==> src/rtl/snake_pkg.sv <==
// snake_pkg: encodings, field bounds and helpers shared by the snake controller.
// Defining SNAKE_CTRL_PAUSE_EN adds the PAUSE state.
package snake_pkg;
  typedef enum logic [2:0] {
    ST_RESTART,
    ST_START,
    ST_PLAY,
    ST_DIE
`ifdef SNAKE_CTRL_PAUSE_EN
    , ST_PAUSE
`endif
  } state_t;
  localparam logic [1:0] GS_RESTART = 2'b00, GS_START = 2'b01, GS_PLAY = 2'b10, GS_DIE = 2'b11;
  localparam logic [5:0] X_MIN = 6'd1, X_MAX = 6'd38, Y_MIN = 6'd1, Y_MAX = 6'd28;
  localparam logic [5:0] FOOD_X0 = 6'd20, FOOD_Y0 = 6'd15;
  localparam logic [1:0] SPD_0 = 2'd3, SPD_1 = 2'd1, SPD_2 = 2'd2, SPD_3 = 2'd0;
  localparam logic [11:0] LFSR_SEED = 12'hACE;
  function automatic logic in_field(input logic [11:0] c);
    return c[5:0] >= X_MIN && c[5:0] <= X_MAX && c[11:6] >= Y_MIN && c[11:6] <= Y_MAX;
  endfunction
  function automatic logic [1:0] auto_speed(input logic [7:0] s);
    return s < 8'd3 ? SPD_0 : s < 8'd6 ? SPD_1 : s < 8'd9 ? SPD_2 : SPD_3;
  endfunction
endpackage

==> src/rtl/snake_key_debounce.sv <==
// snake_key_debounce: synchronises the raw active-low key and emits a one-cycle pulse
// on each debounced falling edge.
module snake_key_debounce #(
  parameter int CYCLES = 500000
) (
  input  logic clk,
  input  logic rst_n,
  input  logic i_key_n,
  output logic o_press
);
  localparam int CW = $clog2(CYCLES + 1);
  logic [1:0]    r_sync;
  logic          r_stable;
  logic          r_press;
  logic [CW-1:0] r_cnt;
  always_ff @(posedge clk or negedge rst_n) begin
    if (!rst_n) begin
      r_sync   <= 2'b11;
      r_stable <= 1'b1;
      r_cnt    <= '0;
      r_press  <= 1'b0;
    end else begin
      r_sync  <= {r_sync[0], i_key_n};
      r_press <= 1'b0;
      if (r_sync[1] == r_stable) r_cnt <= '0;
      else if (r_cnt == CW'(CYCLES - 1)) begin
        r_cnt    <= '0;
        r_stable <= r_sync[1];
        r_press  <= r_stable;
      end else r_cnt <= r_cnt + 1'b1;
    end
  end
  assign o_press = r_press;
endmodule

==> src/rtl/snake_game_ctrl.sv <==
// snake_game_ctrl: game sequencer for the snake datapath (status FSM, food LFSR, growth, speed, blink, score).
// Define SNAKE_CTRL_PAUSE_EN to let a press in PLAY pause and resume the game.
module snake_game_ctrl
  import snake_pkg::*;
#(
  parameter int DEBOUNCE_CYCLES = 500000,
  parameter int RESTART_CYCLES  = 4,
  parameter int ADD_HOLD        = 4,
  parameter int BLINK_CYCLES    = 12500000,
  parameter int BLINK_TOGGLES   = 6,
  parameter int MAX_ADDS        = 11
) (
  input  logic       clk,
  input  logic       rst_n,
  input  logic       i_key_start,
  input  logic [2:0] i_sw,
  input  logic [5:0] i_head_x,
  input  logic [5:0] i_head_y,
  input  logic       i_hit_wall,
  input  logic       i_hit_body,
  output logic [1:0] o_game_status,
  output logic       o_add_cube,
  output logic       o_snake_display,
  output logic [1:0] o_fact_status,
  output logic [5:0] o_food_x,
  output logic [5:0] o_food_y,
  output logic [7:0] o_score
);
  localparam int RW = $clog2(RESTART_CYCLES + 1);
  localparam int HW = $clog2(ADD_HOLD + 1);
  localparam int AW = $clog2(MAX_ADDS + 1);
  localparam int BW = $clog2(BLINK_CYCLES + 1);
  localparam int TW = $clog2(BLINK_TOGGLES + 1);
  state_t        r_state, w_next;
  logic          w_press, w_hit, w_eat, w_abort;
  logic [RW-1:0] r_rcnt;
  logic [11:0]   r_lfsr;
  logic          r_reroll;
  logic [5:0]    r_food_x, r_food_y;
  logic          r_add;
  logic [HW-1:0] r_hold;
  logic [AW-1:0] r_adds;
  logic [7:0]    r_score;
  logic [1:0]    r_fact;
  logic          r_disp;
  logic [BW-1:0] r_bcnt;
  logic [TW-1:0] r_tog;
  snake_key_debounce #(.CYCLES(DEBOUNCE_CYCLES)) u_deb (
    .clk    (clk),
    .rst_n  (rst_n),
    .i_key_n(i_key_start),
    .o_press(w_press)
  );
  assign w_hit = i_hit_wall | i_hit_body;
  // A hit in the same cycle as reaching the food takes precedence.
  assign w_eat = r_state == ST_PLAY && !w_hit && !r_add && !r_reroll &&
                 i_head_x == r_food_x && i_head_y == r_food_y;
  assign w_abort = r_state == ST_PLAY && w_next == ST_DIE;
  always_comb begin
    w_next = r_state;
    case (r_state)
      ST_RESTART: w_next = r_rcnt == RW'(RESTART_CYCLES - 1) ? ST_START : ST_RESTART;
      ST_START:   w_next = w_press ? ST_PLAY : ST_START;
`ifdef SNAKE_CTRL_PAUSE_EN
      ST_PLAY:    w_next = w_hit ? ST_DIE : w_press ? ST_PAUSE : ST_PLAY;
      ST_PAUSE:   w_next = w_press ? ST_PLAY : ST_PAUSE;
`else
      ST_PLAY:    w_next = w_hit ? ST_DIE : ST_PLAY;
`endif
      ST_DIE:     w_next = w_press ? ST_RESTART : ST_DIE;
      default:    w_next = ST_RESTART;
    endcase
  end
  always_ff @(posedge clk or negedge rst_n) begin
    if (!rst_n) begin
      r_state <= ST_RESTART;
      r_rcnt  <= '0;
    end else begin
      r_state <= w_next;
      r_rcnt  <= r_state == ST_RESTART ? r_rcnt + 1'b1 : '0;
    end
  end
  // Fibonacci LFSR, taps 12,11,10,4; candidates are tried every cycle until one lands in the field.
  always_ff @(posedge clk or negedge rst_n) begin
    if (!rst_n) begin
      r_lfsr   <= LFSR_SEED;
      r_reroll <= 1'b0;
      r_food_x <= FOOD_X0;
      r_food_y <= FOOD_Y0;
    end else begin
      r_lfsr <= {r_lfsr[10:0], r_lfsr[11] ^ r_lfsr[10] ^ r_lfsr[9] ^ r_lfsr[3]};
      if (w_eat) r_reroll <= 1'b1;
      else if (r_reroll && in_field(r_lfsr)) begin
        r_reroll <= 1'b0;
        r_food_x <= r_lfsr[5:0];
        r_food_y <= r_lfsr[11:6];
      end
    end
  end
  always_ff @(posedge clk or negedge rst_n) begin
    if (!rst_n) begin
      r_add   <= 1'b0;
      r_hold  <= '0;
      r_adds  <= '0;
      r_score <= '0;
    end else if (r_state == ST_RESTART) begin
      r_add   <= 1'b0;
      r_hold  <= '0;
      r_adds  <= '0;
      r_score <= '0;
    end else if (w_abort) begin
      r_add  <= 1'b0;
      r_hold <= '0;
    end else if (w_eat) begin
      r_score <= r_score + {7'd0, r_score != 8'hFF};
      if (r_adds < AW'(MAX_ADDS)) begin
        r_add  <= 1'b1;
        r_hold <= HW'(ADD_HOLD - 1);
        r_adds <= r_adds + 1'b1;
      end
    end else if (r_add) begin
      if (r_hold == '0) r_add <= 1'b0;
      else r_hold <= r_hold - 1'b1;
    end
  end
  always_ff @(posedge clk or negedge rst_n) begin
    if (!rst_n) r_fact <= SPD_0;
    else r_fact <= i_sw[2] ? auto_speed(r_score) : i_sw[1:0];
  end
  always_ff @(posedge clk or negedge rst_n) begin
    if (!rst_n) begin
      r_disp <= 1'b1;
      r_bcnt <= '0;
      r_tog  <= '0;
    end else if (r_state != ST_DIE) begin
      r_disp <= 1'b1;
      r_bcnt <= '0;
      r_tog  <= '0;
    end else if (r_tog != TW'(BLINK_TOGGLES)) begin
      if (r_bcnt == BW'(BLINK_CYCLES - 1)) begin
        r_bcnt <= '0;
        r_disp <= ~r_disp;
        r_tog  <= r_tog + 1'b1;
      end else r_bcnt <= r_bcnt + 1'b1;
    end
  end
  assign o_game_status   = r_state == ST_DIE ? GS_DIE : r_state == ST_PLAY ? GS_PLAY :
                           r_state == ST_RESTART ? GS_RESTART : GS_START;
  assign o_add_cube      = r_add;
  assign o_snake_display = r_disp;
  assign o_fact_status   = r_fact;
  assign o_food_x        = r_food_x;
  assign o_food_y        = r_food_y;
  assign o_score         = r_score;
endmodule
==> config.mk <==
export PLATFORM = ihp-sg13g2
export DESIGN_NAME = snake_game_ctrl
export DESIGN_NICKNAME = d
export VERILOG_FILES = /design/src/rtl/snake_pkg.sv /design/src/rtl/snake_key_debounce.sv /design/src/rtl/snake_game_ctrl.sv
export SDC_FILE = /design/constraint.sdc
export NUM_CORES = 1
export LEC_CHECK = 0
export BUFFER_PORTS_ARGS = -buffer_cell sg13g2_buf_2
export CORE_MARGIN = 35
export CORE_UTILIZATION = 45
export CTS_CLUSTER_DIAMETER = 30
export DETAILED_ROUTE_END_ITERATION = 6
export GPL_TIMING_DRIVEN = 0
export PLACE_DENSITY = 0.65
export REMOVE_ABC_BUFFERS = 1
export SETUP_SLACK_MARGIN = 0.02
export SYNTH_ARGS = -nofsm -noshare
export SYNTH_HDL_FRONTEND = slang
export SYNTH_SLANG_ARGS = --single-unit
==> constraint.sdc <==
create_clock -name clk -period 2.55 [get_ports clk]
set_clock_uncertainty 0.05 [all_clocks]
set_input_delay 0.255 -clock clk [delete_from_list [all_inputs] [get_ports clk]]
set_output_delay 0.255 -clock clk [all_outputs]
set_load 0.005 [all_outputs]
==> results.md, run 1 <==
- Post-synth design cell area: 8785 µm²
- Gate power share: 0.015
- Clock-pin slew on the worst setup and hold paths: 0.03 ns
- First-pass GRT wire length: 23780 µm
- Setup WS pre-CTS: 0.6749 ns
- Worst hold slack: 0.04285 ns
- Average wire per cell in the routed design: 25.48 µm
- Post-layout nets: 586
- Number of ports placed on the die boundary: 46
- PnR worst setup slack: 0.9047 ns
- TritonCTS clock tree: built
- GR Util All Layers: 0.04541
- Global route total overflow: 0
- Data required, critical path: 2.68 ns
- Placed Cells: 546
- Critical path capture point type: flop
- Ant diodes: 0
- Synthesized flop and latch total: 99
- Total clock sinks: 99
- Worst relative slew slack: 0.8502
- Int Pwr: 3.053 mW
- Total buffers and inverters traversed by the critical path: 1
- Netlist cell types: 30
- Max stage delay on crit path: 0.32 ns
- Remaining antenna violation count: 0
- Sum of net half-perimeters after detailed placement: 11170 µm
- Most common cell on crit path: nor4_1
- Gate Count Post-Synth: 492
- Y dimension of the die: 209.7 µm
- Placement row count: 36
- Synth area leader: dfrbpq_1
- Avg Synthesized Cell Area: 17.86 µm²
- Post-route non-filler standard cell count: 577
- Via count of the first global-routing pass: 3699
- Drt first-iter violations: 180
- Maximum number of pins on one net before global-route repair: 17
- Starting density of the core: 0.4622
- Maximum count of clock buffers along a single path: 2
- Count of hold-fix buffers inserted at cts: 1
- Switching share of power: 0.1430
- Max VDD drop: 8086 µV
- Share of Yosys cell area claimed by the top area cell type: 0.5521
- Maximum level of the CTS H-tree: 4
- Iteration count of the initial detailed-routing pass: 4
- Leak Pwr: 620.7 nW
- Arrival time worst endpoint: 1.77 ns
- Cells traversed along the worst timing path: xor2_1 -> nor4_1 -> nand4_1 -> buf_1 -> nor4_1 -> mux2_1
- Peak fanout along the critical path: 8
- DR vias: 3602
- Share of cells above drive strength 1: 0.1144
- Worst min-delay path category: in -> reg
- Number of buffers inserted by post-CTS setup repair: 0
- Detail-routed via count per cell: 6.243
- YS warnings: 1
- Tap cell count: 0
- Dominant cells by area after synthesis: dfrbpq_1 55%, xor2_1 6.3%, nor2_1 5.3%, mux2_1 3.9%, xnor2_1 3.3%
- Die area: 43980 µm²
- Power share of the sequential group: 0.584
- Clock tree root driver cell: buf_8
- Final period utilization: 0.6452
- Number of violations of the max-capacitance limit: 0
- TritonCTS Buffers: 17
- IO buf count: 45
- Fraction of power consumed by the clock network: 0.401
- Number of antenna violations at the first check in global routing: 0
- Core ar.: 19010 µm²
- Setup repair after global routing missed its margin: no
- Net switching power of the design: 509.6 µW
- Seq/Total Area, Yosys: 0.5521
- Highest Clock Rate: 0.6078 GHz
- Result of the run: complete, but fails checks
- Area Growth Syn to Fin: 14.75%
- Final setup vio count: 0
- Number of max-fanout violations in the final report: 1
- Final worst path period need: 1.645 ns
- Slew at the pin closest to its max-slew limit: 0.3756 ns
- Number of design rule violations left after detail routing: 0
- Horizontal die dimension: 209.7 µm
- WL final: 14700 µm
- Violated checks: fanout limit
- Routability-driven placement congestion ratio: 0.5192
- Filler instances: 998
- CP max stage cell: nor4_1
- Cell family contributing the most delay on the critical path: simple AND/OR/NAND/NOR gates
- Power per Cell Area: 353.5 nW/µm²
- Later-pin clock latency in the skew report: 0.30 ns
- Number of failing hold endpoints at the final stage: 0
- Nature of the critical path startpoint: flop
- Fin. max-slew vios: 0
- Post-Route Setup TNS: 0 ns
- Category of the most critical setup path: reg -> reg
- Post-CTS resize count: 0
==> final cells by class <==
| cell class | instances | area (µm²) | share of cell area |
|---|---|---|---|
| clock inverter | 13 | 70.76 | 0.007019 |
| clock buffer | 17 | 749.3 | 0.07433 |
| inverter | 36 | 196.0 | 0.01944 |
| timing repair buffer | 80 | 671.3 | 0.06659 |
| sequential | 99 | 4850 | 0.4811 |
| multi-input combinational | 332 | 3544 | 0.3515 |
==> layout by cell type (no fill, tap or decap), drive strengths merged, types with 13 or more instances in the layout <==
cell type	Yosys	final
nand4	24	24
xnor2	20	20
inv	36	49
a21oi	20	20
nor3	13	13
buf	25	96
nand3	23	23
mux2	19	19
and2	17	17
dfrbpq	99	99
nor2	64	64
xor2	38	38
nand2	28	28
==> cells in the mapped netlist <==
library cell  count
dfrbpq_1         99
nor2_1           64
xor2_1           38
inv_1            36
nand2_1          28
nand4_1          24
nand3_1          23
xnor2_1          20
a21oi_1          19
mux2_1           19
and2_1           17
buf_1            17
nor3_1           12
nor4_1           10
o21ai_1          10
nand2b_1          9
buf_2             8
and4_1            5
a21o_1            4
and3_1            4
nor2b_1           4
or2_1             4
a221oi_1          3
a22oi_1           3
nand3b_1          3
or3_1             3
nor4_2            2
or4_1             2
a21oi_2           1
nor3_2            1
==> routing by layer <==
layer	share of wire	wire, µm	track usage
Metal2	0.52	7704	0.1107
Metal3	0.46	6795	0.07457
Metal4	0.014	204	0
Metal5	0	0	0
==> metrics by stage <==
| stage | cell area (µm²) | util | power, mW |
|---|---|---|---|
| floorplan | 8589 | - | 2.114 |
| global placement | 8998 | 0.4734 | 2.150 |
| detailed placement | 9244 | 0.4864 | 2.155 |
| CTS | 10080 | 0.5304 | 3.584 |
| global route | 10080 | 0.5304 | 3.646 |
| finish | 10080 | 0.5304 | 3.563 |
==> power groups by stage <==
stage / registers, mW / clock network (mW) / logic (mW)
after floorplan: 2.10 / 0 / 0.0132
after global placement: 2.10 / 0 / 0.0466
after detailed placement: 2.10 / 0 / 0.0547
after CTS: 2.08 / 1.45 / 0.0561
after global routing: 2.08 / 1.50 / 0.0611
final: 2.08 / 1.43 / 0.0549
==> path summary, 6_finish.rpt <==
kind	startpoint	to	slack, ns	cells after the start
worst max-delay path	o_food_y[5]	r_adds[2]	0.90	6
worst min-delay path	i_sw[1]	o_fact_status[1]	0.04	2
worst max register to register	o_food_y[5]	r_adds[2]	0.90	6
worst min register to register	u_deb.r_sync[0]	u_deb.r_sync[1]	0.14	0
max in group asynchronous	rst_n	u_deb.r_cnt[10]	1.65	4
min in group asynchronous	rst_n	r_hold[0]	0.43	3
==> worst reg2reg max path, delay by kind of cell, from the launching register on <==
kind,cells,stage delay (ns)
buffers and inverters,1,0.21
XOR/XNOR,1,0.11
AND/OR/NAND/NOR,3,0.78
flip-flops,1,0.19
multiplexers,1,0.20
==> flip-flops by register name, summed over array words and instances (netlist names) <==
signal / flops
r_bcnt: 24
u_deb.r_cnt: 19
r_lfsr: 12
o_score: 8
o_food_x: 6
o_food_y: 6
r_adds: 4
r_hold: 3
r_rcnt: 3
r_tog: 3
o_fact_status: 2
r_state: 2
u_deb.r_sync: 2
o_add_cube: 1
o_snake_display: 1
r_reroll: 1
u_deb.o_press: 1
u_deb.r_stable: 1
==> logic make-up after synthesis <==
| logic type | share of synthesized area |
|---|---|
| multiplexers | 0.03924 |
| AND/OR/NAND/NOR | 0.2222 |
| flip-flops | 0.5521 |
| XOR/XNOR | 0.09583 |
| AO/OA/AOI/OAI | 0.04604 |
| buffers and inverters | 0.04461 |
Power figures use the tool's default switching activity.
==> inputs of run 2 (changes only) <==
Settings changed: PLACE_DENSITY 0.65 to 0.67.
Clock period 2.55 ns to 1.5 ns, I/O delays scaled along.
==> results.md, run 2 (synthesis results as in run 1) <==
- Routability-driven placement congestion ratio: 0.5175 (-0.33%)
- Horizontal die dimension: 209.7 µm (unchanged)
- Hold depth: 3 (+1)
- WHS Endpoint: o_fact_status[1]
- Most common cell after layout, fill and taps aside: dfrbpq_1
- Post-layout nets: 599 (+2.2%)
- Worst min-delay path category: in -> reg
- GR Util All Layers: 0.04576 (+0.0003445)
- Register-to-register setup slack: 0.07 ns (-0.83 ns)
- Number of max-fanout violations in the final report: 1 (unchanged)
- Max VDD drop: 3934 µV (-51%)
- Sum of net half-perimeters after detailed placement: 11090 µm (-0.73%)
- Max stage delay on crit path: 0.22 ns (-0.10 ns)
- Cells traversed along the worst timing path: xnor2_1 -> nor4_2 -> nand4_1 -> buf_4 -> buf_1 -> nor4_2 -> mux2_1
- Post-Route Setup TNS: 0 ns (unchanged)
- Later-pin clock latency in the skew report: 0.30 ns (about the same)
- Number of design rule violations left after detail routing: 0 (unchanged)
- Nature of the critical path startpoint: flop
- Clock tree root driver cell: buf_8
- Peak fanout along the critical path: 8 (unchanged)
- Share of cells above drive strength 1: 0.1458 (+0.03138)
- Setup repair after global routing missed its margin: yes
- Global route total overflow: 0 (unchanged)
- TritonCTS clock tree: built
- Final worst path period need: 1.429 ns (-0.2165 ns)
- Max FFs per register: 24 (unchanged)
- DR vias: 3670 (+1.9%)
- CP max stage cell: nor4_2
- Total clock sinks: 99 (unchanged)
- Tap cell count: 0 (unchanged)
- Drt first-iter violations: 183 (+1.7%)
- Via count of the first global-routing pass: 3780 (+2.2%)
- TritonCTS Buffers: 17 (unchanged)
- Number of ports placed on the die boundary: 46 (unchanged)
- Leak Pwr: 608.4 nW (-2.0%)
- Reg2Reg Depth: 7 (+1)
- Data required, critical path: 1.62 ns (-1.06 ns)
- Placed Cells: 546 (unchanged)
- Ant diodes: 0 (unchanged)
- Final setup vio count: 0 (unchanged)
- Register with the highest flop count: r_bcnt
- Number of failing hold endpoints at the final stage: 0 (unchanged)
- Reg-to-reg critical path startpoint: o_food_x[4]
- Critical path capture point type: flop
- Commonest cells after routing, fill and taps aside: 97 x dfrbpq_1, 63 x nor2_1, 52 x buf_2
- Post-route non-filler standard cell count: 590 (+2.3%)
- Average wire per cell in the routed design: 25.94 µm (+1.8%)
- First-pass GRT wire length: 23900 µm (+0.52%)
- Slew at the pin closest to its max-slew limit: 0.2590 ns (-0.1166 ns)
- Hold Path Origin: i_sw[2]
- Remaining antenna violation count: 0 (unchanged)
- Iteration count of the initial detailed-routing pass: 4 (unchanged)
- Die area: 43980 µm² (unchanged)
- Core ar.: 19010 µm² (unchanged)
- Placement row count: 36 (unchanged)
- Category of the most critical setup path: reg -> reg
- Setup WS pre-CTS: -0.2502 ns (-0.9251 ns)
- Violated checks: fanout limit
- PnR worst setup slack: 0.07118 ns (-0.8335 ns)
- Maximum level of the CTS H-tree: 4 (unchanged)
- Clock-pin slew on the worst setup and hold paths: 0.03 ns (about the same)
- FF-to-FF End: r_adds[1]
- Y dimension of the die: 209.7 µm (unchanged)
- Final period utilization: 0.9525 (+0.3073)
- Worst hold slack: 0.02319 ns (-0.01966 ns)
- Arrival time worst endpoint: 1.55 ns (-0.22 ns)
- Post-layout power: 6.055 mW (+70%)
- Number of violations of the max-capacitance limit: 0 (unchanged)
- Largest registers ranked by flip-flop count: r_bcnt (24), u_deb.r_cnt (19), r_lfsr (12)
- Fin. max-slew vios: 0 (unchanged)
- Area Growth Syn to Fin: 17.20%
- Detail-routed via count per cell: 6.220 (-0.36%)
- WL final: 15310 µm (+4.1%)
- Most common cell on crit path: nor4_2
- Worst relative slew slack: 0.8967 (+0.04649)
- Maximum count of clock buffers along a single path: 2 (unchanged)
- Power per Cell Area: 588.1 nW/µm² (+66%)
- Maximum number of pins on one net before global-route repair: 17 (unchanged)
- Starting density of the core: 0.4622 (unchanged)
- Highest Clock Rate: 0.6999 GHz (+15%)
- Number of antenna violations at the first check in global routing: 0 (unchanged)
- IO buf count: 45 (unchanged)
- Result of the run: complete, but fails checks
## run 2: per-stage QoR
stage / area (µm²) / util
detailed placement: 9244 / 0.4864
global placement: 8998 / 0.4734
finish: 10300 / 0.5417
floorplan: 8589 / -
global route: 10300 / 0.5417
CTS: 10190 / 0.5361
## run 2: power breakdown
group          internal (mW)  switching, mW
clock                   1.62          0.797
sequential              3.53        0.00535
combinational         0.0384         0.0592
## run 2: how the worst max path moves through the flow
stage | slack (ns) | from | to | cells past startpoint
floorplan | -0.03 | r_bcnt[0] | r_bcnt[16] | 5
global placement | -0.36 | i_head_y[5] | r_adds[1] | 6
detailed placement | -0.25 | i_head_y[5] | r_adds[1] | 7
CTS | 0.02 | o_food_y[5] | r_adds[1] | 6
global route | -0.02 | o_food_y[3] | r_adds[1] | 7
finish | 0.07 | o_food_x[4] | r_adds[1] | 7
## run 2: timing repair
item	in CTS	in global routing
endpoints found under the setup margin	29	31
setup buffers	3	8
pin swaps	3	8
endpoints found under the hold margin	3	0
gates resized for setup	7	12
hold buffers	3	0
## run 2: critical path: cells and delay by family (launching register included)
family,cells,cell delay [ns]
xor+xnor,1,0.11
buf+inv,2,0.23
flops,1,0.19
mux,1,0.19
simple gates,3,0.54
## run 2: cell type report
| type | count | area (µm²) |
|---|---|---|
| Timing Repair Buffer | 93 | 818.3 |
| Multi-Input combinational cell | 332 | 3609 |
| Clock inverter | 13 | 70.76 |
| Fill cell | 1017 | 8711 |
| Clock buffer | 17 | 749.3 |
| Inverter | 36 | 196.0 |
| Sequential cell | 99 | 4854 |
## run 2: routing by layer
| metal | track usage | wire length (µm) | share of wire |
|---|---|---|---|
| Metal5 | 0 | 0 | 0 |
| Metal4 | 0 | 238 | 0.016 |
| Metal3 | 0.07380 | 6626 | 0.43 |
| Metal2 | 0.1133 | 8441 | 0.55 |
==> inputs of run 3 (changes only) <==
Settings changed: MAX_ROUTING_LAYER set to Metal4, RECOVER_POWER set to 50, SKIP_LAST_GASP set to 1.
==> results.md, run 3 (synthesis results as in run 1) <==
- Later-pin clock latency in the skew report: 0.30 ns (about the same)
- Core ar.: 19010 µm² (unchanged)
- Number of failing hold endpoints at the final stage: 0 (unchanged)
- Iteration count of the initial detailed-routing pass: 4 (unchanged)
- Max stage delay on crit path: 0.22 ns (about the same)
- WL final: 15340 µm (+0.23%)
- Hold depth: 3 (unchanged)
- Maximum level of the CTS H-tree: 4 (unchanged)
- Crit path to: r_adds[1]
- First-pass GRT wire length: 23940 µm (+0.15%)
- Violated checks: fanout limit
- IO buf count: 45 (unchanged)
- Register-to-register setup slack: 0.07 ns (about the same)
- Metal2 wire length: 8273 µm (-2.0%)
- Total buffers and inverters traversed by the critical path: 2 (unchanged)
- Number of max-fanout violations in the final report: 1 (unchanged)
- Global route total overflow: 0 (unchanged)
- Category of the most critical setup path: reg -> reg
- Reg-to-reg critical path startpoint: o_food_y[5]
- Routed length on Metal3: 6771 µm (+2.2%)
- Cells traversed along the worst timing path: xor2_1 -> nor4_2 -> nand4_1 -> buf_4 -> buf_1 -> nor4_2 -> mux2_1
- Critical path capture point type: flop
- Total clock sinks: 99 (unchanged)
- DR vias: 3691 (+0.57%)
- Horizontal die dimension: 209.7 µm (unchanged)
- Cell family contributing the most delay on the critical path: simple AND/OR/NAND/NOR gates
- Peak fanout along the critical path: 7 (-1)
- Max FFs per register: 24 (unchanged)
- Commonest cells after routing, fill and taps aside: 97 x dfrbpq_1, 62 x nor2_1, 49 x inv_1, 49 x buf_2, 39 x buf_1
- CP max stage cell: nor4_2
- TritonCTS clock tree: built
- Final worst path period need: 1.428 ns (-0.0006104 ns)
- Critical Path Stages: 7 (unchanged)
- Tap cell count: 0 (unchanged)
- Final standard cell utilization of the core: 0.5428 (+0.001050)
- Die area: 43980 µm² (unchanged)
- Most common cell on crit path: nor4_2
- Sum of net half-perimeters after detailed placement: 11090 µm (unchanged)
- Number of antenna violations at the first check in global routing: 0 (unchanged)
- Worst min-delay path category: in -> reg
- TritonCTS Buffers: 17 (unchanged)
- First element of the critical path: o_food_y[5]
- Fin. max-slew vios: 0 (unchanged)
- Number of violations of the max-capacitance limit: 0 (unchanged)
- Clock tree root driver cell: buf_8
- GR Util All Layers: 0.06328 (+0.01752)
- Reg2Reg Depth: 7 (unchanged)
- Metal4 Routed Length: 295 µm (+24%)
- Register with the highest flop count: r_bcnt
- Remaining antenna violation count: 0 (unchanged)
- Filler instances: 1012 (-0.49%)
- Number of ports placed on the die boundary: 46 (unchanged)
- Maximum number of pins on one net before global-route repair: 17 (unchanged)
- Share of cells above drive strength 1: 0.1436 (-0.002182)
- Final period utilization: 0.9521 (about the same)
- Clock-pin slew on the worst setup and hold paths: 0.03 ns (about the same)
- Routability-driven placement congestion ratio: 0.6421 (+24%)
- Setup WS pre-CTS: -0.2502 ns (unchanged)
- Placement row count: 36 (unchanged)
- Maximum count of clock buffers along a single path: 2 (unchanged)
- Number of design rule violations left after detail routing: 0 (unchanged)
- Data required, critical path: 1.62 ns (about the same)
- Most common cell after layout, fill and taps aside: dfrbpq_1
- Worst hold slack: 0.02928 ns (+0.006094 ns)
- Largest registers ranked by flip-flop count: r_bcnt (24), u_deb.r_cnt (19), r_lfsr (12)
- Ant diodes: 0 (unchanged)
- Arrival time worst endpoint: 1.55 ns (about the same)
- Starting density of the core: 0.4622 (unchanged)
- Nature of the critical path startpoint: flop
- Power per Cell Area: 586.4 nW/µm² (-0.29%)
- Highest Clock Rate: 0.7002 GHz (about the same)
- Placed Cells: 546 (unchanged)
- PnR worst setup slack: 0.07179 ns (+0.0006104 ns)
- Area Growth Syn to Fin: 17.43%
- Via count of the first global-routing pass: 3812 (+0.85%)
- Detail-routed via count per cell: 6.235 (+0.23%)
- Post-route non-filler standard cell count: 592 (+0.34%)
- Leak Pwr: 607.4 nW (-0.16%)
- Y dimension of the die: 209.7 µm (unchanged)
- Average wire per cell in the routed design: 25.91 µm (-0.11%)
- Setup repair after global routing missed its margin: yes
- Worst relative slew slack: 0.8977 (+0.001022)
- Slew at the pin closest to its max-slew limit: 0.2565 ns (-0.002563 ns)
- Final setup vio count: 0 (unchanged)
- Max VDD drop: 3933 µV (about the same)
- Result of the run: complete, but fails checks
- FF-to-FF End: r_adds[1]
- Post-layout power: 6.049 mW (about the same)
- Drt first-iter violations: 177 (-3.3%)
- Post-layout nets: 601 (+0.33%)
==> run 3: layer usage <==
layer,GRT usage,vias to the layer above,share of wire
Metal1,-,1916,-
Metal2,0.1137,1715,0.54
Metal3,0.07342,60,0.44
Metal4,0,0,0.019
Metal5,-,-,0
==> run 3: per-stage QoR <==
stage	cell area (µm²)	setup TNS [ns]
after floorplan	8589	-0.05841
after global placement	8998	-22.43
after detailed placement	9244	-2.681
after CTS	10190	0
after global routing	10320	-0.01237
final	10320	0
==> run 3: area by class of cell <==
class	instances	area, µm²	area share
Timing Repair Buffer	95	834.6	0.08090
Sequential cell	99	4854	0.4705
Inverter	36	196.0	0.01899
Clock inverter	13	70.76	0.006859
Clock buffer	17	749.3	0.07263
Multi-Input combinational cell	332	3612	0.3502
==> run 3: worst min path at each step <==
stage | from | end | slack [ns]
final | i_sw[2] | o_fact_status[1] | 0.03
after global routing | i_sw[2] | o_fact_status[1] | 0.02
after CTS | i_sw[2] | o_fact_status[1] | 0.001
after detailed placement | u_deb.r_sync[0] | u_deb.r_sync[1] | 0.13
after global placement | u_deb.r_sync[0] | u_deb.r_sync[1] | 0.14
after floorplan | u_deb.r_sync[0] | u_deb.r_sync[1] | 0.13
==> run 3: timing repair <==
action / 4_1_cts / 5_1_grt
gates resized for setup: 7 / 13
hold buffers: 3 / 0
endpoints found under the setup margin: 29 / 31
setup buffers: 3 / 10
endpoints found under the hold margin: 3 / 0
pin swaps: 3 / 10
gates cloned: 0 / 0
==> run 3: power by group <==
part / internal, mW / switching, mW
sequential: 3.53 / 0.00539
combinational: 0.0376 / 0.0590
clock: 1.62 / 0.792
total: 5.19 / 0.857
==> run 3: worst reg2reg max path: cells and delay by family, from the launching register on <==
family	cells	stage delay, ns
flip-flops	1	0.19
XOR/XNOR	1	0.10
AND/OR/NAND/NOR	3	0.54
multiplexers	1	0.19
buffers and inverters	2	0.23
